$ cat config.mk
export PLATFORM = ihp-sg13g2
export DESIGN_NAME = instr_fetch_stage_flat
export DESIGN_NICKNAME = d
export VERILOG_FILES = /design/src/rtl/instr_fetch_stage_if.sv /design/src/rtl/instr_fetch_stage.sv /design/src/flat_wrapper.sv
export SDC_FILE = /design/constraint.sdc
export NUM_CORES = 2
export LEC_CHECK = 0
export BUFFER_PORTS_ARGS = -buffer_cell sg13g2_buf_4
export CAP_MARGIN = 15
export CORE_UTILIZATION = 40
export CTS_CLUSTER_DIAMETER = 150
export DETAILED_ROUTE_END_ITERATION = 7
export PLACE_DENSITY = 0.62
export SYNTH_ARGS = -nofsm -noshare
export SYNTH_HDL_FRONTEND = slang
export SYNTH_SLANG_ARGS = --single-unit
$ cat constraint.sdc
create_clock -name clk -period 5.85 [get_ports clk]
set_clock_uncertainty 0.2 [all_clocks]
set_input_delay 1.17 -clock clk [delete_from_list [all_inputs] [get_ports clk]]
set_output_delay 1.17 -clock clk [all_outputs]
set_load 0.05 [all_outputs]
$ cat src/rtl/instr_fetch_stage_if.sv
// Fetch-stage bus: load port, hazard/branch controls from downstream, IF/ID outputs to decode.
interface instr_fetch_stage_if #(
  parameter int unsigned ADDR_W = 6
);
  // Inputs to the fetch stage
  logic              LoadInstructions;
  logic [31:0]       Instruction;
  logic              Stall;
  logic              BranchTaken;
  logic [31:0]       BranchTarget;

  // Outputs from the fetch stage
  logic [31:0]       PC;
  logic [31:0]       IF_ID_Instr;
  logic [31:0]       IF_ID_PCPlus4;
  logic              IF_ID_Valid;
  logic [ADDR_W:0]   LoadCount;
  logic              Full;

  // Driver side (loader / hazard unit / decode consumer)
  modport master (
    output LoadInstructions, Instruction, Stall, BranchTaken, BranchTarget,
    input  PC, IF_ID_Instr, IF_ID_PCPlus4, IF_ID_Valid, LoadCount, Full
  );

  // Fetch stage side
  modport slave (
    input  LoadInstructions, Instruction, Stall, BranchTaken, BranchTarget,
    output PC, IF_ID_Instr, IF_ID_PCPlus4, IF_ID_Valid, LoadCount, Full
  );
endinterface

$ cat src/rtl/instr_fetch_stage.sv
// Instruction fetch stage: serially loaded instruction memory, PC register and IF/ID register.
// Memory contents and LoadCount are deliberately outside the reset domain so a loaded program
// survives a reset pulse.
module instr_fetch_stage #(
  parameter int unsigned DEPTH  = 64,
  parameter int unsigned ADDR_W = 6
) (
  input  logic               clk,
  input  logic               Reset,
  instr_fetch_stage_if.slave bus
);

  localparam int unsigned XLEN  = 32;
  localparam int unsigned CNT_W = ADDR_W + 1;
  localparam int unsigned IDX_W = XLEN - 2;

  typedef enum logic [1:0] {
    ST_RUN  = 2'd0,
    ST_LOAD = 2'd1,
    ST_HALT = 2'd2
  } state_e;

  state_e            state_q, state_d;

  logic [XLEN-1:0]   pc_q, pc_d;
  logic [XLEN-1:0]   instr_q, instr_d;
  logic [XLEN-1:0]   pc4_q, pc4_d;
  logic              valid_q, valid_d;
  logic              full_q, full_d;
  logic [CNT_W-1:0]  wptr_q, wptr_d;
  logic [CNT_W-1:0]  cnt_q, cnt_d;

  logic [XLEN-1:0]   mem_q [DEPTH];
  logic              mem_we;
  logic [ADDR_W-1:0] mem_waddr;

  logic [IDX_W-1:0]  pc_idx;
  logic [IDX_W-1:0]  tgt_idx;
  logic [XLEN-1:0]   tgt_aligned;
  logic [XLEN-1:0]   rd_word;
  logic              pc_fetchable;
  logic              tgt_fetchable;
  logic              unused_tgt_lsbs;

  // Word indices; anything at or beyond DEPTH counts as past the program (no aliasing).
  assign pc_idx        = pc_q[XLEN-1:2];
  assign tgt_idx       = bus.BranchTarget[XLEN-1:2];
  assign tgt_aligned   = {bus.BranchTarget[XLEN-1:2], 2'b00};
  assign pc_fetchable  = (pc_idx < IDX_W'(cnt_q)) && (pc_idx < IDX_W'(DEPTH));
  assign tgt_fetchable = (tgt_idx < IDX_W'(cnt_q)) && (tgt_idx < IDX_W'(DEPTH));
  assign unused_tgt_lsbs = ^bus.BranchTarget[1:0];

  // Asynchronous instruction read; byte offset bits are ignored.
  assign rd_word = mem_q[pc_q[ADDR_W+1:2]];

  // State register plus PC, IF/ID, write pointer and Full flag.
  always_ff @(posedge clk or negedge Reset) begin
    if (!Reset) begin
      state_q <= ST_RUN;
      pc_q    <= '0;
      instr_q <= '0;
      pc4_q   <= '0;
      valid_q <= 1'b0;
      full_q  <= 1'b0;
      wptr_q  <= '0;
    end else begin
      state_q <= state_d;
      pc_q    <= pc_d;
      instr_q <= instr_d;
      pc4_q   <= pc4_d;
      valid_q <= valid_d;
      full_q  <= full_d;
      wptr_q  <= wptr_d;
    end
  end

  // Program storage and load count, intentionally not reset.
  always_ff @(posedge clk) begin
    cnt_q <= cnt_d;
    if (mem_we) begin
      mem_q[mem_waddr] <= bus.Instruction;
    end
  end

  // Mode for this edge: load wins, otherwise run while the PC points inside the program.
  always_comb begin
    state_d = state_q;
    if (bus.LoadInstructions) begin
      state_d = ST_LOAD;
    end else if (pc_fetchable) begin
      state_d = ST_RUN;
    end else begin
      state_d = ST_HALT;
    end
  end

  // Datapath updates for the selected mode.
  always_comb begin
    pc_d      = pc_q;
    instr_d   = instr_q;
    pc4_d     = pc4_q;
    valid_d   = valid_q;
    full_d    = full_q;
    wptr_d    = wptr_q;
    cnt_d     = cnt_q;
    mem_we    = 1'b0;
    mem_waddr = '0;

    unique case (state_d)
      ST_LOAD: begin
        pc_d    = '0;
        instr_d = '0;
        valid_d = 1'b0;
        if (state_q != ST_LOAD) begin
          // New session restarts at word 0 and clears the overflow flag.
          mem_we    = 1'b1;
          mem_waddr = '0;
          wptr_d    = CNT_W'(1);
          cnt_d     = CNT_W'(1);
          full_d    = 1'b0;
        end else if (wptr_q < CNT_W'(DEPTH)) begin
          mem_we    = 1'b1;
          mem_waddr = wptr_q[ADDR_W-1:0];
          wptr_d    = wptr_q + CNT_W'(1);
          cnt_d     = wptr_q + CNT_W'(1);
        end else begin
          full_d = 1'b1;
        end
      end

      ST_RUN: begin
        if (bus.BranchTaken) begin
          pc_d    = tgt_aligned;
          instr_d = '0;
          valid_d = 1'b0;
        end else if (!bus.Stall) begin
          instr_d = rd_word;
          pc4_d   = pc_q + XLEN'(4);
          valid_d = 1'b1;
          pc_d    = pc_q + XLEN'(4);
        end
      end

      default: begin
        // Halted: only a redirect into the loaded program restarts fetch.
        if (bus.BranchTaken && tgt_fetchable) begin
          pc_d    = tgt_aligned;
          instr_d = '0;
          valid_d = 1'b0;
        end else if (!bus.Stall) begin
          instr_d = '0;
          valid_d = 1'b0;
        end
      end
    endcase
  end

  assign bus.PC            = pc_q;
  assign bus.IF_ID_Instr   = instr_q;
  assign bus.IF_ID_PCPlus4 = pc4_q;
  assign bus.IF_ID_Valid   = valid_q;
  assign bus.LoadCount     = cnt_q;
  assign bus.Full          = full_q;

endmodule

$ cat src/flat_wrapper.sv
// flat-port wrapper written by rule: the top's interface ports become plain ports
module instr_fetch_stage_flat 
#(
  parameter int unsigned DEPTH  = 64,
  parameter int unsigned ADDR_W = 6
)
  (clk, Reset, bus_LoadInstructions, bus_Instruction, bus_Stall, bus_BranchTaken, bus_BranchTarget, bus_PC, bus_IF_ID_Instr, bus_IF_ID_PCPlus4, bus_IF_ID_Valid, bus_LoadCount, bus_Full);
  instr_fetch_stage_if #(.ADDR_W(ADDR_W)) bus_i ();
  input  logic clk;
  input  logic Reset;
  input wire logic [$bits(bus_i.LoadInstructions)-1:0] bus_LoadInstructions;
  input wire logic [$bits(bus_i.Instruction)-1:0] bus_Instruction;
  input wire logic [$bits(bus_i.Stall)-1:0] bus_Stall;
  input wire logic [$bits(bus_i.BranchTaken)-1:0] bus_BranchTaken;
  input wire logic [$bits(bus_i.BranchTarget)-1:0] bus_BranchTarget;
  output wire logic [$bits(bus_i.PC)-1:0] bus_PC;
  output wire logic [$bits(bus_i.IF_ID_Instr)-1:0] bus_IF_ID_Instr;
  output wire logic [$bits(bus_i.IF_ID_PCPlus4)-1:0] bus_IF_ID_PCPlus4;
  output wire logic [$bits(bus_i.IF_ID_Valid)-1:0] bus_IF_ID_Valid;
  output wire logic [$bits(bus_i.LoadCount)-1:0] bus_LoadCount;
  output wire logic [$bits(bus_i.Full)-1:0] bus_Full;
  assign bus_i.LoadInstructions = bus_LoadInstructions;
  assign bus_i.Instruction = bus_Instruction;
  assign bus_i.Stall = bus_Stall;
  assign bus_i.BranchTaken = bus_BranchTaken;
  assign bus_i.BranchTarget = bus_BranchTarget;
  assign bus_PC = bus_i.PC;
  assign bus_IF_ID_Instr = bus_i.IF_ID_Instr;
  assign bus_IF_ID_PCPlus4 = bus_i.IF_ID_PCPlus4;
  assign bus_IF_ID_Valid = bus_i.IF_ID_Valid;
  assign bus_LoadCount = bus_i.LoadCount;
  assign bus_Full = bus_i.Full;
  instr_fetch_stage #(.DEPTH(DEPTH), .ADDR_W(ADDR_W)) u_core (.clk(clk), .Reset(Reset), .bus(bus_i));
endmodule
==> results.md <==
* Placer Congestion at 0.494
* Share of post-route cells with drive strength above 1 at 6.44%
* Drt total wl at 421000 µm
* P_leak at around 16000 nW
* Cell Pwr Density at 191 mW/mm²
* Yosys top cell area share at 57.5%
* Final non-filler cell total at around 10000
* Synthesized flop and latch total at 2158
* Startpoint Class: primary input
* Max-fanout violation count at 1
* Hold WC Path Type: flop to flop
* RSZ-0062 raised after global routing: false
* Initial antenna violation count at 6
* Detail Route Antenna Nets at 0
* Die Area at around 0.51 mm²
* Clock Sinks at between 2000 and 2500
* First-pass GRT wire length at roughly 600000 µm
* Synth area leader: dfrbpq_1
* GR Util All Layers at a little over 10%
* Hold Vio Cnt, Final at 0
* Area growth, synth to finish at 18.8%
* CTS resizes at 0
* Commonest non-fill, non-tap cell in the layout: dfrbpq_1
* Post-DP Area at 0.200 mm²
* Well tap count at 0
* Root Buffer: buf_16
* CP endpoint kind: flop
* Final TNS setup at 0 ns
* Yosys Warn Count at 1
* Metal3 wire length at just over 200000 µm
* DR iter-0 viols at about 3300
* Mapped cell area at between 0.15 and 0.2 mm²
* Hold-fix buffers, CTS at 0
* Core area at between 0.4 and 0.5 mm²
* Placed cells at roughly 9700
* HPWL after DPL at 317000 µm
* Final worst path period need at ~4.0 ns
* N_diodes at 0
* Initial Utilization at slightly above 40%
* Max cap viols at 0
* IO Pins at about 170
* Synth Area per Inst at between 20 and 30 µm²
* Routed len/inst at between 40 and 50 µm
* Pin count of the biggest net entering global routing at 17
* Worst-Skew Late Latency at roughly 0.47 ns
* Row cnt at 178
* Outcome: finished with violations
* Die height at 713 µm
* Worst-case clock buffer depth at 4
* Slew Limit Fails at 0
* VDD IR max at between 5000 and 6000 µV
* Slack of the critical path at ~1.8 ns
* Predominant post-synthesis flop cell: dfrbpq_1
* Design area at 0.218 mm²
* Worst Max-Slew Pin Slew at between 1 and 1.5 ns
* Fmax at about 250 MHz
* DR pass1 iterations at 5
* Routed via count at around 64000
* Grt ovf at 0
* Post-layout util at between 40 and 50%
* Vias in the first global route at between 60000 and 70000
* Pre-CTS setup slack at about 1.4 ns
* WL Metal4 at about 10000 µm
* Period utilization at 68.7%
* Worst-path clk slew at approximately 0.020 ns
* Failing checks: max-fanout violations
* Hold Crit Depth at 1
* Critical path required time at approximately 6 ns
* Die extent in x at 713 µm
* WP data arrival at ~4.2 ns
* Setup Fix Bufs, Post-CTS at 0
* H-Tree Depth at 6
* Wire length on Metal2 at approximately 210000 µm
* FF-to-FF setup slack at between 2 and 2.5 ns
* Nets at a little over 10000
* Seq/Total Area, Yosys at between 50% and 60%
* Reg2reg path depth at 11
* CP Class: primary input to flop
* Area contributors post-synth: dfrbpq_1, mux2_1, mux4_1
* Mean number of vias per cell at between 6 and 7
* CTS Buf Count at 352
* CTS tree: built
* Crit Path Max Fanout at 8
* Finish-stage setup viols at 0
* Port bufs at 167
* Slew HR at 50.3%
* Most frequent cells in the layout: dfrbpq_1, mux2_1, tiehi, buf_1, o21ai_1
* Mapped Cells at around 7300
* DRC violations left at 0
* Synth unique cells at 42
-- layout make-up --
type                    instances  area (µm²)
repair buffers               1227       10300
fillers                     24400      237000
clock buffers                 398       18100
tie cells                    2059       14900
clock inverters                 3        18.1
flip-flops and latches       2158      106000
multi-input cells            4196       69100
inverters                      39         212
-- cell families (layout without fill, tap and decap cells) --
| group | count (synthesis) | count (layout) | share of synthesized area [%] |
|---|---|---|---|
| AND/OR/NAND/NOR | 846 | 846 | 4.08 |
| multiplexers | 2498 | 2498 | 28.7 |
| AO/OA/AOI/OAI | 842 | 842 | 4.68 |
| flip-flops | 2158 | 2158 | 57.5 |
| buffers and inverters | 924 | 1667 | 4.88 |
| XOR/XNOR | 10 | 10 | 0.0790 |
| other | 2 | 2059 | 0.00790 |
-- worst paths after layout --
path / from / to
setup / recovery: bus_LoadInstructions / u_core.mem_q[43][15]$_DFFE_PP_
hold reg to reg: u_core.bus.IF_ID_PCPlus4[27]$_DFFE_PN0P_ / u_core.bus.IF_ID_PCPlus4[27]$_DFFE_PN0P_
min in group asynchronous: Reset / u_core.bus.PC[3]$_DFFE_PN0P_
max in group asynchronous: Reset / u_core.bus.IF_ID_PCPlus4[22]$_DFFE_PN0P_
setup reg to reg: u_core.bus.PC[4]$_DFFE_PN0P_ / u_core.bus.IF_ID_Instr[1]$_DFFE_PN0P_
hold / removal: u_core.bus.IF_ID_PCPlus4[27]$_DFFE_PN0P_ / u_core.bus.IF_ID_PCPlus4[27]$_DFFE_PN0P_
-- where the power goes --
part	switching (mW)	internal [mW]
logic	3.05	2.46
registers	0.343	21.0
clock network	4.80	9.89
-- worst max-delay path, stage by stage --
cell and delay, ns:
buf_4 0.10, inv_1 0.15, nor3_1 0.20, buf_1 0.22, buf_1 0.20, nand3_1 0.40, nor2_1 1.09, buf_1 0.40
mux2_1 0.22
-- cell usage after synthesis, types with 8 or more instances --
cell	count
or2_1	32
nor2b_1	17
mux4_1	375
nor4_1	25
dfrbpq_1	2158
buf_2	306
nor3_1	57
a22oi_1	178
nand3_1	56
a221oi_1	83
mux2_1	2123
a21oi_1	74
xnor2_1	8
and2_1	41
nor2_1	173
buf_4	161
a21o_1	52
o21ai_1	453
buf_1	388
buf_8	25
nand2_1	99
nand2b_1	289
inv_1	39
nand4_1	19
-- metal layers --
metal	GRT usage (%)	up-vias	part of all wire (%)
Metal5	0.0591	-	0.18
Metal4	0.237	21	2.4
Metal3	18.4	1131	49
Metal2	23.2	30700	49
Metal1	-	32000	-
-- per-stage QoR --
stage	total power [mW]	hold WS [ns]
after floorplan	25.5	0.0967
after global placement	26.9	0.0663
after detailed placement	27.0	0.0680
after CTS	41.6	0.0755
after global routing	42.6	0.0848
final	41.6	0.0714
-- flip-flops by register name, summed over array words and instances, names as in the netlist --
name and count:
u_core.bus.LoadCount 7, u_core.bus.IF_ID_Valid 1, u_core.mem_q 2048, u_core.bus.PC 30, u_core.bus.IF_ID_Instr 32, u_core.wptr_q 7, u_core.bus.Full 1, u_core.bus.IF_ID_PCPlus4 30
u_core.state_q 2
(Power assumes the default switching activity.)
